Note: the PDK is modified. The flow below ran on IHP SG13G2 with a modified .lib file, in which the cells' delays, pin capacitances and power were randomly rescaled. The results are therefore not those of the original IHP SG13G2. The other PDK files (.lef, .gds, wire RC) are unchanged.

--- config.mk ---
export PLATFORM = ihp-sg13g2
export DESIGN_NAME = clkdivs_prog
export DESIGN_NICKNAME = d
export VERILOG_FILES = /design/src/rtl/clkdivs_prog.sv
export SDC_FILE = /design/constraint.sdc
export NUM_CORES = 1
export LEC_CHECK = 0
export BUFFER_PORTS_ARGS = -buffer_cell sg13g2_buf_2
export CORE_UTILIZATION = 45
export CTS_BUF_LIST = sg13g2_buf_16
export CTS_CLUSTER_SIZE = 6
export DETAILED_ROUTE_END_ITERATION = 8
export LIB_FILES = /design/modified/sg13g2_stdcell_typ_1p20V_25C.lib
export MAX_ROUTING_LAYER = Metal4
export SLEW_MARGIN = 10
export SYNTH_ARGS = -nofsm -noshare
export SYNTH_HDL_FRONTEND = slang
export SYNTH_SLANG_ARGS = --single-unit
--- constraint.sdc ---
create_clock -name CLKIN -period 3.4 [get_ports CLKIN]
set_input_delay 0.17 -clock CLKIN [delete_from_list [all_inputs] [get_ports CLKIN]]
set_output_delay 0.17 -clock CLKIN [all_outputs]
set_load 0.005 [all_outputs]
--- src/rtl/clkdivs_prog.sv ---
`default_nettype none
// ============================================================================
//  Module      : clkdivs_prog
//  Description : Runtime-programmable clock divider. Produces a registered
//                divided clock CLKOUT and a TICK strobe. The divisor reloads
//                through DIV_LD/DIV_ACK and only switches at a period boundary.
//                Define CLKDIVS_ODD_EN to allow odd divisors (low phase longer).
//  Revision    : 1.0 - initial release
// ============================================================================
module clkdivs_prog #(
    parameter int W       = 16,
    parameter int DEF_DIV = 16
) (
    input  logic         CLKIN,
    input  logic         ACLR_L,
    input  logic         EN,
    input  logic         DIV_LD,
    input  logic [W-1:0] DIV_IN,
    output logic         DIV_ACK,
    output logic         DIV_ERR,
    output logic         BUSY,
    output logic         CLKOUT,
    output logic         TICK
);

`ifdef CLKDIVS_ODD_EN
    localparam logic [W-1:0] c_def_div = W'(DEF_DIV);
`else
    localparam logic [W-1:0] c_def_div = W'(DEF_DIV) & ~W'(1);
`endif

    logic [W-1:0] r_d_act;
    logic [W-1:0] r_d_pend;
    logic         r_pend;
    logic [W-1:0] r_cnt;
    logic         r_clkout;
    logic         r_tick;
    logic         r_ack;
    logic         r_err;

    logic [W-1:0] w_din;
    logic         w_din_ok;
    logic [W-1:0] w_lm1;
    logic         w_wrap;
    logic         w_rise;
    logic         w_apply;

`ifdef CLKDIVS_ODD_EN
    assign w_din = DIV_IN;
`else
    assign w_din = {DIV_IN[W-1:1], 1'b0};
`endif

    assign w_din_ok = (DIV_IN >= W'(2));

    // Last low-phase count: L-1 with L = ceil(D/2), so odd divisors stay low longer
    assign w_lm1   = (r_d_act >> 1) - {{(W-1){1'b0}}, ~r_d_act[0]};
    assign w_wrap  = (r_cnt == r_d_act - 1'b1);
    assign w_rise  = (r_cnt == w_lm1);
    assign w_apply = r_pend && (!EN || w_wrap);

    always_ff @(posedge CLKIN or negedge ACLR_L) begin
        if (!ACLR_L) begin
            r_d_act  <= c_def_div;
            r_d_pend <= c_def_div;
            r_pend   <= 1'b0;
            r_cnt    <= '0;
            r_clkout <= 1'b0;
            r_tick   <= 1'b0;
            r_ack    <= 1'b0;
            r_err    <= 1'b0;
        end else begin
            r_tick <= 1'b0;
            r_ack  <= 1'b0;
            r_err  <= DIV_LD && !w_din_ok;

            if (EN) begin
                if (w_wrap) begin
                    r_cnt    <= '0;
                    r_clkout <= 1'b0;
                end else begin
                    r_cnt <= r_cnt + 1'b1;
                end
                if (w_rise) begin
                    r_clkout <= 1'b1;
                    r_tick   <= 1'b1;
                end
            end

            // While frozen there is no boundary to wait for, so restart the period
            if (w_apply) begin
                r_d_act <= r_d_pend;
                r_ack   <= 1'b1;
                if (!EN) begin
                    r_cnt    <= '0;
                    r_clkout <= 1'b0;
                end
            end

            if (DIV_LD && w_din_ok) begin
                r_d_pend <= w_din;
                r_pend   <= 1'b1;
            end else if (w_apply) begin
                r_pend <= 1'b0;
            end
        end
    end

    assign DIV_ACK = r_ack;
    assign DIV_ERR = r_err;
    assign BUSY    = r_pend;
    assign CLKOUT  = r_clkout;
    assign TICK    = r_tick;

endmodule
`default_nettype wire

--- ihp-sg13g2_excerpts/config.mk ---
# Some lines of ihp-sg13g2/config.mk
# The design's config.mk overrides what is set with ?=.
export DONT_USE_CELLS += \
sg13g2_lgcp_1 \
sg13g2_sighold \
sg13g2_slgcp_1 \
sg13g2_dfrbp_2
export CORE_MARGIN ?= 17.5
export PLACE_DENSITY ?= 0.65
export MIN_ROUTING_LAYER    ?= Metal2
export MAX_ROUTING_LAYER    ?= Metal5
--- ihp-sg13g2_excerpts/tech.lef ---
# Some lines of ihp-sg13g2/lef/sg13g2_tech.lef
LAYER Metal1
  TYPE ROUTING ;
  DIRECTION HORIZONTAL ;
  PITCH 0.42 ;
  WIDTH 0.16 ;
END Metal1
LAYER Metal2
  TYPE ROUTING ;
  DIRECTION VERTICAL ;
  PITCH 0.48 ;
  WIDTH 0.20 ;
END Metal2
LAYER Metal3
  TYPE ROUTING ;
  DIRECTION HORIZONTAL ;
  PITCH 0.42 ;
  WIDTH 0.20 ;
END Metal3
LAYER Metal4
  TYPE ROUTING ;
  DIRECTION VERTICAL ;
  PITCH 0.48 ;
  WIDTH 0.20 ;
END Metal4
LAYER Metal5
  TYPE ROUTING ;
  DIRECTION HORIZONTAL ;
  PITCH 0.42 ;
  WIDTH 0.20 ;
END Metal5
# Some lines of ihp-sg13g2/lef/sg13g2_stdcell.lef
SITE CoreSite
  CLASS CORE ;
  SIZE 0.48 BY 3.78 ;
END CoreSite
--- ihp-sg13g2_excerpts/setRC.tcl ---
# Some lines of ihp-sg13g2/setRC.tcl
# Resistance in kohm and capacitance in pF, per um of wire. Final timing uses extracted values instead.
set_layer_rc -layer Metal2 -resistance 2.53519E-03 -capacitance 1.69121E-04
set_layer_rc -layer Metal3 -resistance 1.54329E-03 -capacitance 1.82832E-04
set_layer_rc -layer Metal4 -resistance 6.31424E-04 -capacitance 1.66454E-04
set_layer_rc -layer Metal5 -resistance 6.84051E-04 -capacitance 8.57431E-05
set_wire_rc -signal -resistance 2.07259E-03 -capacitance 1.73072E-04
set_wire_rc -clock -resistance 2.48603E-03 -capacitance 1.44812E-04
--- ihp-sg13g2_excerpts/modified/cells.lib ---
/* modified .lib (not the original values) */
/* Excerpt of the modified library that the flow read. It holds, for a selection of cell families,
   the type with the most instances after synthesis (run 1). Some cells of the worst setup path
   after synthesis (run 1) are included. Some of that path's arcs have their delay table, with only
   the index points near the path's slews and loads. Of an arc's conditions, only those that set its
   delay on the path are kept. Further tables are examples, with their first few index points only.
   Everything else is left out. */
/* /design/modified/sg13g2_stdcell_typ_1p20V_25C.lib (modified) */
library (sg13g2_stdcell_typ_1p20V_25C) {
  delay_model : table_lookup;
  capacitive_load_unit (1,pf);
  leakage_power_unit : "1pW";
  time_unit : "1ns";
  voltage_unit : "1V";
  nom_voltage : 1.2;
  power_lut_template (POWER_7x7ds1) {
    variable_1 : input_transition_time;
    variable_2 : total_output_net_capacitance;
  }
  lu_table_template (TIMING_DELAY_7x7ds1) {
    variable_1 : input_net_transition;
    variable_2 : total_output_net_capacitance;
  }
  power_lut_template (passive_POWER_7x1ds1) {
    variable_1 : input_transition_time;
  }
  cell (sg13g2_a21oi_1) {
    area : 9.072;
    cell_leakage_power : 115.622;
    pin (Y) {
      direction : "output";
      function : "!((A1*A2)+B1)";
    }
    pin (A1) {
      direction : "input";
      capacitance : 0.00280295;
    }
    pin (A2) {
      direction : "input";
      capacitance : 0.00283603;
    }
    pin (B1) {
      direction : "input";
      capacitance : 0.00267681;
    }
  }
  cell (sg13g2_a21oi_2) {
    area : 14.5152;
    pin (Y) {
      direction : "output";
      function : "!((A1*A2)+B1)";
      timing () {
        related_pin : "A1";
        timing_sense : negative_unate;
        timing_type : combinational;
        cell_fall (TIMING_DELAY_7x7ds1) {
          index_1 ("0.0966, 0.174");
          index_2 ("0.001, 0.0468, 0.078");
          values ( \
            "0.108331, 0.298622, 0.408539", \
            "0.137131, 0.361231, 0.477477" \
          );
        }
      }
    }
    pin (A1) {
      direction : "input";
      capacitance : 0.00540613;
    }
    pin (A2) {
      direction : "input";
      capacitance : 0.00565466;
    }
    pin (B1) {
      direction : "input";
      capacitance : 0.0052453;
    }
  }
  cell (sg13g2_and2_1) {
    area : 9.072;
    cell_leakage_power : 196.782;
    pin (X) {
      direction : "output";
      function : "(A*B)";
    }
    pin (A) {
      direction : "input";
      capacitance : 0.00302565;
    }
    pin (B) {
      direction : "input";
      capacitance : 0.00301798;
    }
  }
  cell (sg13g2_and4_1) {
    area : 14.5152;
    pin (X) {
      direction : "output";
      function : "(A*B*C*D)";
      timing () {
        related_pin : "D";
        timing_sense : positive_unate;
        timing_type : combinational;
        cell_rise (TIMING_DELAY_7x7ds1) {
          index_1 ("0.0966, 0.174, 0.3294");
          index_2 ("0.001, 0.0234");
          values ( \
            "0.236343, 0.353696", \
            "0.265287, 0.384115", \
            "0.309787, 0.432437" \
          );
        }
      }
    }
    pin (A) {
      direction : "input";
      capacitance : 0.00282003;
    }
    pin (B) {
      direction : "input";
      capacitance : 0.00296999;
    }
    pin (C) {
      direction : "input";
      capacitance : 0.00296452;
    }
    pin (D) {
      direction : "input";
      capacitance : 0.00297399;
    }
  }
  cell (sg13g2_buf_1) {
    area : 7.2576;
    cell_leakage_power : 100.388;
    pin (X) {
      direction : "output";
      function : "A";
    }
    pin (A) {
      direction : "input";
      capacitance : 0.00196915;
    }
  }
  cell (sg13g2_buf_4) {
    area : 14.5152;
    pin (X) {
      direction : "output";
      function : "A";
      timing () {
        related_pin : "A";
        timing_sense : positive_unate;
        timing_type : combinational;
        cell_fall (TIMING_DELAY_7x7ds1) {
          index_1 ("0.0186, 0.0966");
          index_2 ("0.001, 0.0936");
          values ( \
            "0.0786802, 0.159574", \
            "0.125805, 0.207969" \
          );
        }
      }
    }
    pin (A) {
      direction : "input";
      capacitance : 0.00322087;
    }
  }
  cell (sg13g2_dfrbpq_1) {
    area : 48.9888;
    cell_leakage_power : 525.831;
    pin (Q) {
      direction : "output";
      function : "IQ";
      timing () {
        related_pin : "CLK";
        timing_sense : non_unate;
        timing_type : rising_edge;
        cell_fall (TIMING_DELAY_7x7ds1) {
          index_1 ("0.0186, 0.0966, 0.174");
          index_2 ("0.001, 0.0234");
          values ( \
            "0.209828, 0.2844", \
            "0.260976, 0.33572", \
            "0.295361, 0.370066" \
          );
        }
      }
    }
    pin (CLK) {
      direction : "input";
      capacitance : 0.00307434;
      internal_power () {
        rise_power (passive_POWER_7x1ds1) {
          index_1 ("0.0186, 0.0966, 0.174");
          values ( \
            "0.00905838, 0.00874161, 0.00876326" \
          );
        }
      }
    }
    pin (D) {
      direction : "input";
      capacitance : 0.00157578;
    }
    pin (RESET_B) {
      direction : "input";
      capacitance : 0.00564619;
    }
    ff (IQ,IQN) {
      clear : "RESET_B'";
      clocked_on : "CLK";
      next_state : "D";
    }
  }
  cell (sg13g2_inv_1) {
    area : 5.4432;
    cell_leakage_power : 86.9444;
    pin (Y) {
      direction : "output";
      function : "!(A)";
      timing () {
        related_pin : "A";
        timing_sense : negative_unate;
        timing_type : combinational;
        cell_rise (TIMING_DELAY_7x7ds1) {
          index_1 ("0.0186, 0.0966, 0.174");
          index_2 ("0.001, 0.0234");
          values ( \
            "0.0347543, 0.143476", \
            "0.0673184, 0.215271", \
            "0.0835862, 0.272141" \
          );
        }
      }
    }
    pin (A) {
      direction : "input";
      capacitance : 0.0031542;
    }
  }
  cell (sg13g2_mux2_1) {
    area : 18.144;
    cell_leakage_power : 268.51;
    pin (X) {
      direction : "output";
      function : "(!S*A0)+(S*A1)";
      timing () {
        related_pin : "S";
        timing_sense : negative_unate;
        timing_type : combinational;
        when : "(A0 * !A1)";
        cell_fall (TIMING_DELAY_7x7ds1) {
          index_1 ("0.0186, 0.0966, 0.174, 0.3294, 0.6408");
          index_2 ("0.001, 0.0234");
          values ( \
            "0.217613, 0.321354", \
            "0.270027, 0.373655", \
            "0.303428, 0.40687", \
            "0.351338, 0.454928", \
            "0.421415, 0.525043" \
          );
        }
      }
      internal_power () {
        related_pin : "S";
        rise_power (POWER_7x7ds1) {
          index_1 ("0.0186, 0.0966");
          index_2 ("0.001, 0.0234, 0.039");
          values ( \
            "0.00544606, 0.00567442, 0.00569092", \
            "0.00539126, 0.00560804, 0.00564308" \
          );
        }
      }
    }
    pin (A0) {
      direction : "input";
      capacitance : 0.00342008;
    }
    pin (A1) {
      direction : "input";
      capacitance : 0.00354807;
    }
    pin (S) {
      direction : "input";
      capacitance : 0.00621188;
    }
  }
  cell (sg13g2_nand2_1) {
    area : 7.2576;
    cell_leakage_power : 144.617;
    pin (Y) {
      direction : "output";
      function : "!(A*B)";
      timing () {
        related_pin : "A";
        timing_sense : negative_unate;
        timing_type : combinational;
        cell_rise (TIMING_DELAY_7x7ds1) {
          index_1 ("0.0186, 0.0966");
          index_2 ("0.001, 0.0234, 0.039");
          values ( \
            "0.0272616, 0.104232, 0.156115", \
            "0.0524467, 0.155416, 0.209149" \
          );
        }
      }
    }
    pin (A) {
      direction : "input";
      capacitance : 0.00314566;
    }
    pin (B) {
      direction : "input";
      capacitance : 0.00324615;
    }
  }
  cell (sg13g2_nor2_1) {
    area : 7.2576;
    cell_leakage_power : 140.97;
    pin (Y) {
      direction : "output";
      function : "!(A+B)";
    }
    pin (A) {
      direction : "input";
      capacitance : 0.0040137;
    }
    pin (B) {
      direction : "input";
      capacitance : 0.00385316;
    }
  }
  cell (sg13g2_nor3_2) {
    area : 16.3296;
    pin (Y) {
      direction : "output";
      function : "!(A+B+C)";
      timing () {
        related_pin : "B";
        timing_sense : negative_unate;
        timing_type : combinational;
        cell_rise (TIMING_DELAY_7x7ds1) {
          index_1 ("0.0186, 0.0966");
          index_2 ("0.001, 0.0468, 0.078");
          values ( \
            "0.0854007, 0.355601, 0.536771", \
            "0.117802, 0.394004, 0.57589" \
          );
        }
      }
    }
    pin (A) {
      direction : "input";
      capacitance : 0.00760279;
    }
    pin (B) {
      direction : "input";
      capacitance : 0.00759238;
    }
    pin (C) {
      direction : "input";
      capacitance : 0.00735484;
    }
  }
  cell (sg13g2_o21ai_1) {
    area : 9.072;
    cell_leakage_power : 168.431;
    pin (Y) {
      direction : "output";
      function : "!((A1+A2)*B1)";
      timing () {
        related_pin : "A1";
        timing_sense : negative_unate;
        timing_type : combinational;
        cell_rise (TIMING_DELAY_7x7ds1) {
          index_1 ("0.0186, 0.0966, 0.174");
          index_2 ("0.001, 0.0234, 0.039");
          values ( \
            "0.102267, 0.342149, 0.506406", \
            "0.145883, 0.391729, 0.556418", \
            "0.174243, 0.43416, 0.599452" \
          );
        }
      }
    }
    pin (A1) {
      direction : "input";
      capacitance : 0.00424815;
    }
    pin (A2) {
      direction : "input";
      capacitance : 0.00420916;
    }
    pin (B1) {
      direction : "input";
      capacitance : 0.00404413;
    }
  }
  cell (sg13g2_or2_1) {
    area : 9.072;
    cell_leakage_power : 226.343;
    pin (X) {
      direction : "output";
      function : "(A+B)";
      timing () {
        related_pin : "A";
        timing_sense : positive_unate;
        timing_type : combinational;
        cell_fall (TIMING_DELAY_7x7ds1) {
          index_1 ("0.0186, 0.0966, 0.174");
          index_2 ("0.001, 0.0234");
          values ( \
            "0.127038, 0.215605", \
            "0.167261, 0.256954", \
            "0.195355, 0.287355" \
          );
        }
      }
    }
    pin (A) {
      direction : "input";
      capacitance : 0.00251812;
    }
    pin (B) {
      direction : "input";
      capacitance : 0.00234306;
    }
  }
  cell (sg13g2_xnor2_1) {
    area : 14.5152;
    cell_leakage_power : 272.674;
    pin (Y) {
      direction : "output";
      function : "!(A^B)";
      timing () {
        related_pin : "A";
        timing_sense : non_unate;
        timing_type : combinational;
        cell_rise (TIMING_DELAY_7x7ds1) {
          index_1 ("0.0186, 0.0966");
          index_2 ("0.001, 0.0234, 0.039");
          values ( \
            "0.104441, 0.357917, 0.530586", \
            "0.157321, 0.419679, 0.593048" \
          );
        }
      }
      internal_power () {
        related_pin : "B";
        rise_power (POWER_7x7ds1) {
          index_1 ("0.0186, 0.0966");
          index_2 ("0.001, 0.0234, 0.039");
          values ( \
            "0.00731829, 0.00728787, 0.00712184", \
            "0.00700807, 0.00715311, 0.00711787" \
          );
        }
      }
    }
    pin (A) {
      direction : "input";
      capacitance : 0.00742076;
    }
    pin (B) {
      direction : "input";
      capacitance : 0.00671657;
    }
  }
}
(results with the modified .lib)
[Word level (Yosys, flattened, before mapping)]
Index checks and enable logic that the tools add are counted.
Cells by class
  muxes and demuxes: 14
  magnitude comparators: 1
  add/sub/neg operators: 3
  reduce and logical (&&, ||, !) cells: 7
  eq/ne operators: 2
Operators by type and width (count)
  $mux 16: 4
  $eq 16x16->1: 2
  $add 16x1->16 const B: 1
  $ge 16x2->1 const B: 1
  $sub 15x1->16 const B: 1
  $sub 16x1->16 const B: 1
  $mux 1: 10
  $logic_and 1x1->1: 3
  $logic_not 1->1: 2
  $reduce_bool 2->1: 1
  $logic_or 1x1->1: 1
Storage, ports and cells
  input bits: 20
  flip-flop bits (word level): 51
  word-level logic and storage cells: 35
  output and inout bits: 5

[Logic depth before layout (Yosys ltp)]
Gate-level depths: netlist (run 1).
  word-level depth: 7
  mapped depth: 11
  depth with buffers taken out: 8

[Worst setup path after synthesis (run 1)]
Ideal clock, no wire load.
  kind: register -> register
  start point: reg r_d_act[1]
  end point: reg r_d_act[9]
  slack: 0.408 ns
  library setup time: 0.177 ns
  arrival: 2.815 ns
  path buffers: 3
  stages on the path, launching flop included: 12
  clock period less this slack: 2.992 ns
  data required time: 3.223 ns
  cells stage by stage: dfrbpq_1 buf_4 or2_1 buf_4 nor3_2 mux2_1 a221oi_1 and4_1 a21oi_2 nor2_2 buf_8 mux2_1
On the way
  word-level cells in the longest chain between the ends: 4
Ends and longest elaborated chain
  start, declared: RTL line 32  | logic [W-1:0] r_d_act;
  start signal, assigned: RTL line 64  | r_d_act <= c_def_div;
  start signal, assigned: RTL line 92  | r_d_act <= r_d_pend;
  $sub 16x1->16: RTL line 58  | assign w_wrap = (r_cnt == r_d_act - 1'b1);
  $eq 16x16->1: RTL line 58
  $logic_or 1x1->1: RTL line 60  | assign w_apply = r_pend && (!EN || w_wrap);
  $logic_and 1x1->1: RTL line 60
  named net w_apply: RTL line 46  | logic w_apply;
The timed path passes the listed nets, and every way through them passes these cells.
A chain may end at the register's enable or synchronous reset.

[Worst setup path in the final report (run 1)]
  start point: reg r_d_act[4]
  end point: reg r_cnt[2]
On the way
  word-level cells in the longest chain between the ends: 6
  elaborated cells on any way between the ends: 8
  those cells by class: add/sub (1); eq/ne (1); mux (4); reduce/logical (2)
Ends and longest elaborated chain
  $sub 16x1->16 *: RTL line 58
  $eq 16x16->1 *: RTL line 58
  $mux 16: RTL line 78  | if (w_wrap) begin
  $mux 16: RTL line 77  | if (EN) begin
  $mux 16: RTL line 94  | if (!EN) begin
  $mux 16 *: RTL line 91  | if (w_apply) begin
  end signal, assigned: RTL line 82  | r_cnt <= r_cnt + 1'b1;
  end, declared: RTL line 35  | logic [W-1:0] r_cnt;
Mark *: on every way between the ends. The rest lies on a longest branch, timed or not.

[The excerpt's cells in the synthesized netlist (run 1)]
Cells by type
  dfrbpq_1: count 51, area 2498.4 um^2
  mux2_1: count 35, area 635.0 um^2
  o21ai_1: count 25, area 226.8 um^2
  buf_1: count 22, area 159.7 um^2
  nor2_1: count 21, area 152.4 um^2
  nand2_1: count 18, area 130.6 um^2
  xnor2_1: count 17, area 246.8 um^2
  inv_1: count 16, area 87.1 um^2
  a21oi_1: count 11, area 99.8 um^2
  buf_4: count 7, area 101.6 um^2
  and2_1: count 7, area 63.5 um^2
  and4_1: count 6, area 87.1 um^2
  or2_1: count 5, area 45.4 um^2
  nor3_2: count 1, area 16.3 um^2
  a21oi_2: count 1, area 14.5 um^2
  other types (19): count 124, area 1402.3 um^2
  total: count 367, area 5967.3 um^2

[Slew, load and delay along the worst setup path after synthesis (run 1)]
Ideal clock, no wire load.
Start of the path
  kind: register -> register
  clock arrival at the launching flip-flop: 0.0000 ns
Arcs
  dfrbpq_1: arc CLK -> Q, transitions rise -> fall, input transition 0.0000 ns, fanout 1, load 0.0031 pF, cell delay 0.2046 ns, arrival at the output 0.2046 ns
  buf_4: arc A -> X, transitions fall -> fall, input transition 0.0278 ns, fanout 7, load 0.0236 pF, cell delay 0.1041 ns, arrival at the output 0.3086 ns
  or2_1: arc A -> X, transitions fall -> fall, input transition 0.0417 ns, fanout 1, load 0.0031 pF, cell delay 0.1472 ns, arrival at the output 0.4559 ns
  buf_4: arc A -> X, transitions fall -> fall, input transition 0.0392 ns, fanout 5, load 0.0236 pF, cell delay 0.1109 ns, arrival at the output 0.5668 ns
  nor3_2: arc B -> Y, transitions fall -> rise, input transition 0.0421 ns, fanout 9, load 0.0384 pF, cell delay 0.3175 ns, arrival at the output 0.8843 ns
  mux2_1: arc S -> X, transitions rise -> fall, input transition 0.3665 ns, fanout 1, load 0.0027 pF, cell delay 0.3677 ns, arrival at the output 1.2520 ns
  a221oi_1: arc B1 -> Y, transitions fall -> rise, input transition 0.0613 ns, fanout 1, load 0.0030 pF, cell delay 0.2184 ns, arrival at the output 1.4703 ns
  and4_1: arc D -> X, transitions rise -> rise, input transition 0.1965 ns, fanout 5, load 0.0170 pF, cell delay 0.3568 ns, arrival at the output 1.8271 ns
  a21oi_2: arc A1 -> Y, transitions rise -> fall, input transition 0.1314 ns, fanout 5, load 0.0176 pF, cell delay 0.1958 ns, arrival at the output 2.0229 ns
  nor2_2: arc B -> Y, transitions fall -> rise, input transition 0.2148 ns, fanout 7, load 0.0452 pF, cell delay 0.3246 ns, arrival at the output 2.3474 ns
  buf_8: arc A -> X, transitions rise -> rise, input transition 0.2962 ns, fanout 10, load 0.0580 pF, cell delay 0.2149 ns, arrival at the output 2.5624 ns
  mux2_1: arc S -> X, transitions rise -> fall, input transition 0.0665 ns, fanout 1, load 0.0016 pF, cell delay 0.2526 ns, arrival at the output 2.8149 ns
End of the path
  arrival: 2.8149 ns
  data required time: 3.2228 ns
  slack: 0.4079 ns

(results with the modified .lib)
==> impl_metrics.csv, run 1 <==
group,metric,value,unit
cts,clk_transition_reported_paths,30,ps
final_layout,nets,424,
sta,report.final.setup_viol,0,
cts,cts_htree_levels,3,
sta,final_max_slew_viol_count,0,
logic_synthesis,synthDistinctLibCells,34,
die,floorplan.rows,30,
die,die_area,22500,sq um
run_status,run_status,"complete, no violations",
final_layout,post_route_non_filler_standard_cell_count,407,
placed_design,final_hpwl_from_detailed_placement,7560,um
worst_hold_path,hold_wc_path_type,"input pin to register",
setup_path,timing.critical_path.slowest_cell_delay,350,ps
sta,max_slew_margin,67.9,%
die,floorplan.initialDensity,45.9,%
power,peakVddDrop,3.29,mV
sta,fanout_violations,0,
cts,cts-hold-fix-buffers,0,
cts,worstSkewPairLatency,210,ps
routing,antenna_violating_nets_post_route,0,
setup_path,worstSetupStartpointType,"register",
sta,max_slew.worst_pin.slew,804,ps
logic_synthesis,most_common_flop_cell_mapped_by_yosys,"sg13g2_dfrbpq_1",
routing,route.vias.total,2546,
setup_path,path_class,"register to register",
power,power.density_cell_area,219,nW/um^2
sta,setup-tns-final,0,ps
routing,drt-wirelength-per-cell,24.1,um
setup_path,critPathMaxFanout,8,
global_routing,globalRouteTotalUtil,8.69,%
die,floorplan.die.height,150,um
logic_synthesis,synth_cells,367,
global_routing,first_global_vias,2576,
global_routing,global_route_wire_length_before_repair,15800,um
final_layout,layout-drive-gt1-share,9.83,%
global_routing,grt_antenna_before_repair,0,
sta,final.setup_skew,3.35,ps
logic_synthesis,yosys_warnings,1,
global_routing,pin_count_of_the_biggest_net_entering_global_routing,9,
setup_path,worstPathRequired,3400,ps
cts,clock_tree.root_cell,"sg13g2_buf_16",
routing,detail_route.first_pass.iterations,4,
routing,totalWireLength,9830,um
logic_synthesis,synth_sequential_area_ratio,41.9,%
setup_path,critPathTopFamily,"compound AO/OA/AOI/OAI gates",
job,max_cap_viol_count,0,
sta,timing_hold_violations_final,0,
final_layout,syn2layout_area_growth,9.39,%
logic_synthesis,synthesis.nets,387,
routing,drtIter0Drc,123,
final_layout,finish.instance_area,6530,sq um
placed_design,placed_area,6050,sq um
final_layout,diodes,0,
logic_synthesis,yosys_register_bits,51,
placed_design,dp_cells,388,
setup_path,worst_setup_path_end_kind,"register",
placed_design,gp_congestion,0.603,
sta,peak_freq,0.317,GHz
logic_synthesis,post_synth_instance_area,5970,sq um
placed_design,io_buffer_count,23,
cts,cts_inserted_buffers,9,
routing,viasPerCell,6.26,
cts,clock_tree_from_tritoncts,"done",
routing,route.detailed.drc,0,
setup_path,cp_num_buf_inv,3,
sta,min_period,3160,ps
die,tap-cell-count,0,
final_layout,num-fill-cells,750,
setup_path,worstPathCellList,"nor2b_2, nand3_1, buf_1, o21ai_1, a221oi_1, and4_1, a21oi_2, buf_1, buf_2, a21oi_1, o21ai_1",
sta,finalHoldWorstSlack,193,ps
die,die_width,150,um
logic_synthesis,avgSynthCellArea,16.3,sq um
cts,clock_sinks,51,
power,total_leakage_power,600,nW
cts,ctsLongestPathBuffers,2,
setup_path,worst_ep_arrival_time,3160,ps
die,io_pins,25,
global_routing,globalRouteOverflowTotal,0,
sta,rsz0062_at_grt,"no",
setup_path,crit_slowest_cell,"sg13g2_dfrbpq_1",
die,core-area,13000,sq um
final_layout,fin_util,50.2,%
sta,post_route_fraction_of_the_period_consumed_by_the_critical_path,92.9,%
routing by layer:
metal,routed length (um),vias to the layer above,share of wire (%),GRT usage (%)
Metal5,0,-,0,-
Metal1,-,1386,-,-
Metal3,4550,55,46,10.4
Metal4,377,0,3.8,0
Metal2,4900,1105,50,15.2
repair_timing:
action                                  4_1_cts  5_1_grt
gates resized for setup                       0        1
endpoints found under the setup margin        0       13
setup buffers                                 0        5
flip-flops by register name, summed over array words and instances, names as in the netlist:
register / flops
BUSY: 1
DIV_ERR: 1
TICK: 1
CLKOUT: 1
r_cnt: 16
DIV_ACK: 1
r_d_pend: 15
r_d_act: 15
layout make-up:
cell class              instances  area, sq um  share of cell area [%]
repair buffers                 64          512                    7.84
inverters                      16         87.1                    1.33
flip-flops and latches         51         2500                    38.3
clock buffers                   9          408                    6.25
multi-input cells             262         3000                    45.9
clock inverters                 5         27.2                   0.417
power by group:
part	switching [W]	internal (W)
Combinational	0.000130	0.0000881
Sequential	0.0000455	0.000716
Clock	0.000180	0.000269
cell usage after synthesis (2+ instances only):
cell,instances,area [sq um]
sg13g2_xnor2_1,17,247
sg13g2_o21ai_1,25,227
sg13g2_a21o_1,2,25.4
sg13g2_nor2b_1,17,154
sg13g2_or2_1,5,45.4
sg13g2_buf_2,6,54.4
sg13g2_buf_1,22,160
sg13g2_a22oi_1,7,75.9
sg13g2_and3_1,2,25.4
sg13g2_and4_1,6,87.1
sg13g2_nand3b_1,5,63.5
sg13g2_or3_1,3,38.1
sg13g2_nand4_1,9,98.0
sg13g2_a21oi_1,11,99.8
sg13g2_buf_8,3,70.8
sg13g2_mux2_1,35,635
sg13g2_buf_4,7,102
sg13g2_nand2_1,18,131
sg13g2_inv_1,16,87.1
sg13g2_nor4_1,10,109
sg13g2_xor2_1,14,203
sg13g2_and2_1,7,63.5
sg13g2_nor3_1,8,72.6
sg13g2_nand2b_1,10,90.7
sg13g2_a221oi_1,7,102
sg13g2_dfrbpq_1,51,2500
sg13g2_nand3_1,16,145
sg13g2_or4_1,2,29.0
sg13g2_nor2_1,21,152
through the flow:
stage	worst slack, ps	total power (W)
finish	241	0.00143
global route	18.0	0.00150
CTS	190	0.00144
detailed placement	207	0.000982
global placement	253	0.000975
floorplan	408	0.000936
cells by family after synthesis:
kind of cell	share of synthesized area (%)
multiplexers	10.6
flip-flops	41.9
XOR/XNOR	7.54
AO/OA/AOI/OAI	9.12
AND/OR/NAND/NOR	22.9
buffers and inverters	7.94
path summary, 6_finish.rpt:
kind | start | end | slack, ps | depth (start not counted)
max reg2reg | r_d_act[4] | r_cnt[2] | 240 | 11
min | DIV_IN[4] | r_d_pend[4] | 190 | 2
min in group asynchronous | ACLR_L | r_d_pend[14] | 240 | 1
max in group asynchronous | ACLR_L | r_cnt[3] | 2260 | 4
min reg2reg | r_d_pend[4] | r_d_pend[4] | 430 | 2
max | r_d_act[4] | r_cnt[2] | 240 | 11
cell usage in the layout, fill, tap and decap left out, types with 10 or more instances in the layout:
cell,instances
sg13g2_inv_1,21
sg13g2_dfrbpq_1,51
sg13g2_nor4_1,10
sg13g2_mux2_1,35
sg13g2_o21ai_1,25
sg13g2_nand3_1,16
sg13g2_nand2b_1,10
sg13g2_nand2_1,18
sg13g2_xnor2_1,17
sg13g2_nor2_1,21
sg13g2_buf_2,26
sg13g2_xor2_1,14
sg13g2_buf_1,38
sg13g2_a21oi_1,11
sg13g2_nor2b_1,17
worst register-to-register path: stages (launching register included):
cell,delay (ps)
sg13g2_dfrbpq_1,350
sg13g2_nor2b_2,310
sg13g2_nand3_1,240
sg13g2_buf_1,210
sg13g2_o21ai_1,270
sg13g2_a221oi_1,250
sg13g2_and4_1,310
sg13g2_a21oi_2,190
sg13g2_buf_1,240
sg13g2_buf_2,220
sg13g2_a21oi_1,180
sg13g2_o21ai_1,190
No activity file was read; power rests on OpenSTA's default activity.
==> inputs of run 2 (changes only) <==
Clock period 3.4 ns to 3.15 ns, I/O delays scaled along.
(results with the modified .lib)
==> run 2 against run 1 <==
Final cell count rose by 0.98%. Fmax rose by 7.1%. Non-clock buffer count rose by 4. Critical endpoint is now r_cnt[1].
==> impl_metrics.csv, run 2 (synthesis gave the netlist of run 1 again) <==
group,metric,value,unit
final_layout,layout-drive-gt1-share,10.7,%
sta,fanout_violations,0,
power,total_leakage_power,588,nW
final_layout,most_common_library_cell_in_the_layout_ignoring_fill_and_taps,"sg13g2_dfrbpq_1",
global_routing,grt_antenna_before_repair,0,
setup_path,critPathMaxFanout,8,
cts,clock_tree.root_cell,"sg13g2_buf_16",
cts,clock_sinks,51,
setup_path,worst_setup_path_end_kind,"register",
die,floorplan.initialDensity,45.9,%
setup_path,worstSetupStartpointType,"register",
worst_hold_path,hold_wc_path_type,"input pin to register",
cts,cts_inserted_buffers,9,
sta,setup-tns-final,0,ps
placed_design,final_hpwl_from_detailed_placement,7780,um
die,tap-cell-count,0,
final_layout,nets,428,
cts,cts_htree_levels,3,
die,die_width,150,um
sta,report.final.setup_viol,0,
sta,timing_hold_violations_final,0,
final_layout,diodes,0,
routing,drt-wirelength-per-cell,23.8,um
sta,rsz0062_at_grt,"yes",
sta,max_slew.worst_pin.slew,407,ps
cts,clk_transition_reported_paths,30,ps
final_layout,fin_util,50.5,%
job,max_cap_viol_count,0,
setup_path,path_class,"register to register",
final_layout,reg_top3,"r_cnt x16, r_d_act x15, r_d_pend x15",
sta,max_slew_margin,83.8,%
final_layout,finish.instance_area,6560,sq um
die,core-area,13000,sq um
setup_path,worstPathRequired,3150,ps
die,floorplan.rows,30,
routing,detail_route.first_pass.iterations,5,
die,io_pins,25,
global_routing,first_global_vias,2650,
placed_design,placed_area,6100,sq um
cts,worstSkewPairLatency,210,ps
final_layout,layout_common_cells,"sg13g2_dfrbpq_1, sg13g2_buf_1, sg13g2_mux2_1",
global_routing,pin_count_of_the_biggest_net_entering_global_routing,9,
power,power.density_cell_area,235,nW/um^2
global_routing,globalRouteOverflowTotal,0,
sta,min_period,2950,ps
die,die_area,22500,sq um
placed_design,pre_cts_setup_slack,173,ps
cts,ctsLongestPathBuffers,2,
final_layout,regMostFlops,"r_cnt",
routing,antenna_violating_nets_post_route,0,
routing,route.vias.total,2583,
sta,final.setup_skew,10.0,ps
placed_design,io_buffer_count,23,
routing,drtIter0Drc,179,
sta,final.setup.worst_slack,200,ps
final_layout,syn2layout_area_growth,10.0,%
sta,final_max_slew_viol_count,0,
setup_path,worst_ep_arrival_time,2950,ps
routing,viasPerCell,6.28,
die,floorplan.die.height,150,um
placed_design,gp_congestion,0.602,
power,peakVddDrop,10.5,mV
global_routing,global_route_wire_length_before_repair,16300,um
run_status,run_status,"complete, no violations",
final_layout,max_reg_flops,16,
global_routing,globalRouteTotalUtil,8.71,%
routing,route.detailed.drc,0,
sta,post_route_fraction_of_the_period_consumed_by_the_critical_path,93.6,%
sta,peak_freq,0.339,GHz
routing,totalWireLength,9780,um
cts,clock_tree_from_tritoncts,"done",
==> run 2: cell types whose count changed in the layout (fill, tap and decap cells not counted), sizes merged <==
cell	previous run	this run
buf	73	77
==> run 2: power breakdown <==
group	total (W)	switching (W)	internal, W
Sequential	0.000820	0.0000474	0.000773
Combinational	0.000239	0.000143	0.0000968
Clock	0.000484	0.000193	0.000290
Total	0.00154	0.000383	0.00116
==> run 2: layer usage <==
metal	wire [um]	share of wire [%]	track usage (%)	vias to the layer above
Metal5	0	0	-	-
Metal4	304	3.1	0	0
Metal3	4470	46	10.3	67
Metal2	5000	51	15.3	1122
Metal1	-	-	-	1394
==> run 2: final timing paths <==
check / start / cells past startpoint / slack, ps / end
max: r_d_act[1] / 12 / 200 / r_cnt[1]
min: DIV_IN[4] / 2 / 180 / r_d_pend[4]
max reg2reg: r_d_act[1] / 12 / 200 / r_cnt[1]
min reg2reg: r_d_pend[4] / 2 / 450 / r_d_pend[4]
max in group asynchronous: ACLR_L / 4 / 2050 / r_cnt[0]
min in group asynchronous: ACLR_L / 2 / 500 / r_d_pend[14]
==> run 2: worst max-delay path, cell delays in order (launching register included) <==
cell             delay, ps
sg13g2_dfrbpq_1        330
sg13g2_or2_1           230
sg13g2_nor3_2          280
sg13g2_buf_1           260
sg13g2_a21oi_1         170
sg13g2_o21ai_1         200
sg13g2_a221oi_1        180
sg13g2_buf_2           160
sg13g2_a21oi_2         150
sg13g2_buf_1           230
sg13g2_buf_2           220
sg13g2_a21oi_1         160
sg13g2_o21ai_1         180
==> run 2: layout make-up <==
class                   instances  area [sq um]
fillers                       775          6440
multi-input cells             262          3000
flip-flops and latches         51          2500
repair buffers                 68           544
clock buffers                   9           408
inverters                      16          87.1
clock inverters                 5          27.2
==> run 2: timing repair <==
item                       4_1_cts  5_1_grt
setup buffers                    0        2
hold buffers                     0        0
setup endpoints to repair        0       25
resized for setup                0        4
==> run 2: metrics by stage <==
stage	hold slack [ps]	std cells	power [W]
finish	180	411	0.00154
CTS	171	409	0.00155
detailed placement	394	395	0.00106
floorplan	283	367	0.00101
global route	165	411	0.00162
global placement	388	395	0.00106
==> inputs of run 3 (changes only) <==
Settings changed: PLACE_DENSITY set to 0.66.
(results with the modified .lib)
==> run 3 against run 2 <==
Wire length grew 1.3%. Final cell count rose by 0.49%. Sequential power hardly changed. Global-route usage barely moved. Core utilization is 0.13 points higher. Via count decreased by 2.2%. First-iteration DRC count fell by 21%. Highest routed layer unchanged.
==> impl_metrics.csv, run 3 (synthesis gave the netlist of run 1 again) <==
group,metric,value,unit
run_status,run_status,"complete, no violations",
final_layout,num-fill-cells,761,
sta,max_slew_margin,84.9,%
die,floorplan.rows,30,
routing,route.metal4.wl,251,um
sta,setup-tns-final,0,ps
final_layout,max_reg_flops,16,
sta,report.final.setup_viol,0,
setup_path,crit_slowest_cell,"sg13g2_dfrbpq_1",
power,total_leakage_power,594,nW
cts,ctsLongestPathBuffers,2,
global_routing,globalRouteOverflowTotal,0,
cts,clock_tree.root_cell,"sg13g2_buf_16",
routing,metal2Wirelength,5160,um
placed_design,final_hpwl_from_detailed_placement,7790,um
cts,clock_tree_from_tritoncts,"done",
global_routing,grt_antenna_before_repair,0,
sta,fanout_violations,0,
sta,final.setup_skew,2.26,ps
sta,post_route_fraction_of_the_period_consumed_by_the_critical_path,92.0,%
routing,detail_route.first_pass.iterations,4,
placed_design,io_buffer_count,23,
final_layout,post_route_non_filler_standard_cell_count,413,
die,die_width,150,um
setup_path,worstPathCellList,"or2_1, nor3_2, buf_2, a21oi_1, o21ai_1, a221oi_1, buf_2, a21oi_2, buf_1, buf_2, a21oi_1, o21ai_1",
placed_design,placed_area,6110,sq um
worst_hold_path,min_from,"DIV_IN[4]",
sta,max_slew.worst_pin.slew,378,ps
setup_path,crit_path_top_cell_by_count,"sg13g2_buf_2",
sta,timing_hold_violations_final,0,
sta,final_max_slew_viol_count,0,
power,p_sw_share,24.7,%
placed_design,gp_congestion,0.598,
setup_path,worst_setup_path_startpoint,"r_d_act[1]",
die,floorplan.initialDensity,45.9,%
final_layout,finish.instance_area,6580,sq um
final_layout,layout-drive-gt1-share,10.7,%
power,switching_power,0.000381,W
routing,drt-wirelength-per-cell,24.0,um
setup_path,worstSetupStartpointType,"register",
final_layout,diodes,0,
power,power.share.sequential,53.0,%
routing,drtIter0Drc,141,
routing,routed-wl-metal3,4490,um
sta,min_period,2900,ps
power,cell_internal_pwr,0.00116,W
die,tap-cell-count,0,
routing,route.vias.total,2526,
cts,cts-hold-fix-buffers,0,
power,peakVddDrop,2.97,mV
sta,peak_freq,0.345,GHz
final_layout,layout_common_cells,"sg13g2_dfrbpq_1, sg13g2_buf_1, sg13g2_mux2_1",
power,relative_contribution_of_combinational_cells_to_total_power,15.7,%
job,max_cap_viol_count,0,
routing,viasPerCell,6.12,
cts,clock_sinks,51,
sta,rsz0062_at_grt,"no",
cts,worstSkewPairLatency,200,ps
final_layout,seqCellArea,2500,sq um
die,io_pins,25,
routing,route.detailed.drc,0,
setup_path,critical_path.reg2reg.startpoint,"r_d_act[1]",
global_routing,global_route_wire_length_before_repair,16200,um
final_layout,multiInputGateArea,3000,sq um
die,floorplan.die.height,150,um
global_routing,globalRouteTotalUtil,8.74,%
final_layout,reg_top3,"r_cnt x16, r_d_act x15, r_d_pend x15",
final_layout,regMostFlops,"r_cnt",
global_routing,pin_count_of_the_biggest_net_entering_global_routing,9,
setup_path,worst_setup_path_end_kind,"register",
setup_path,critPathMaxFanout,8,
final_layout,nets,430,
final_layout,most_common_library_cell_in_the_layout_ignoring_fill_and_taps,"sg13g2_dfrbpq_1",
die,die_area,22500,sq um
worst_hold_path,hold_wc_path_type,"input pin to register",
final_layout,syn2layout_area_growth,10.3,%
global_routing,first_global_vias,2637,
power,power.density_cell_area,234,nW/um^2
cts,clk_transition_reported_paths,30,ps
setup_path,timing.critical_path.slowest_cell_delay,310,ps
routing,antenna_violating_nets_post_route,0,
setup_path,worstPathRequired,3150,ps
placed_design,dp_cells,395,
cts,cts_inserted_buffers,9,
die,core-area,13000,sq um
setup_path,path_class,"register to register",
power,proportion_of_power_drawn_by_the_clock_network,31.3,%
routing,totalWireLength,9900,um
cts,cts_htree_levels,3,
setup_path,worst_ep_arrival_time,2890,ps
==> run 3: cell count changes in the layout (fill, tap and decap cells not counted), sizes merged <==
cell  previous run  this run
buf             77        79
==> run 3: metal layers <==
metal | GRT usage (%) | part of all wire [%]
Metal5 | - | 0
Metal4 | 0 | 2.5
Metal3 | 10.6 | 45
Metal2 | 15.1 | 52
==> run 3: per-stage QoR <==
stage	setup slack, ps	util, %	hold WS, ps	total power, W
floorplan	158	-	283	0.00101
global placement	189	46.9	390	0.00106
detailed placement	143	46.9	396	0.00106
CTS	78.1	50.3	170	0.00155
global route	4.46	50.6	192	0.00162
finish	252	50.6	186	0.00154
==> run 3: timing repair <==
item                       CTS  global route
setup buffers                0             4
setup endpoints to repair    0            28
resized for setup            0             3
==> run 3: cell type report <==
cell class	count	area share [%]
timing repair buffer	70	8.52
sequential	51	38.0
clock inverter	5	0.414
multi-input combinational	262	45.6
clock buffer	9	6.20
inverter	16	1.32
==> run 3: final timing paths <==
| kind | to | slack (ps) | cells past startpoint |
|---|---|---|---|
| min | r_d_pend[4] | 190 | 2 |
| max | r_cnt[1] | 250 | 12 |
| min reg2reg | r_d_pend[4] | 410 | 2 |
| max reg2reg | r_cnt[1] | 250 | 12 |
| min in group asynchronous | r_cnt[15] | 250 | 1 |
| max in group asynchronous | BUSY | 1960 | 4 |
==> run 3: critical path: cells and delay by family (launching register included) <==
family	cells	cell delay (ps)
AOI/OAI and AO/OA	6	1020
DFF	1	310
and+or+nand+nor	2	510
buffers and inverters	4	850
==> run 3: power groups by stage <==
stage	clock, W	combinational [W]	sequential, W
2_1_floorplan	0	0.000217	0.000793
3_3_place_gp	0	0.000232	0.000824
3_5_place_dp	0	0.000236	0.000826
4_1_cts	0.000496	0.000238	0.000820
5_1_grt	0.000518	0.000271	0.000827
6_report	0.000482	0.000242	0.000818
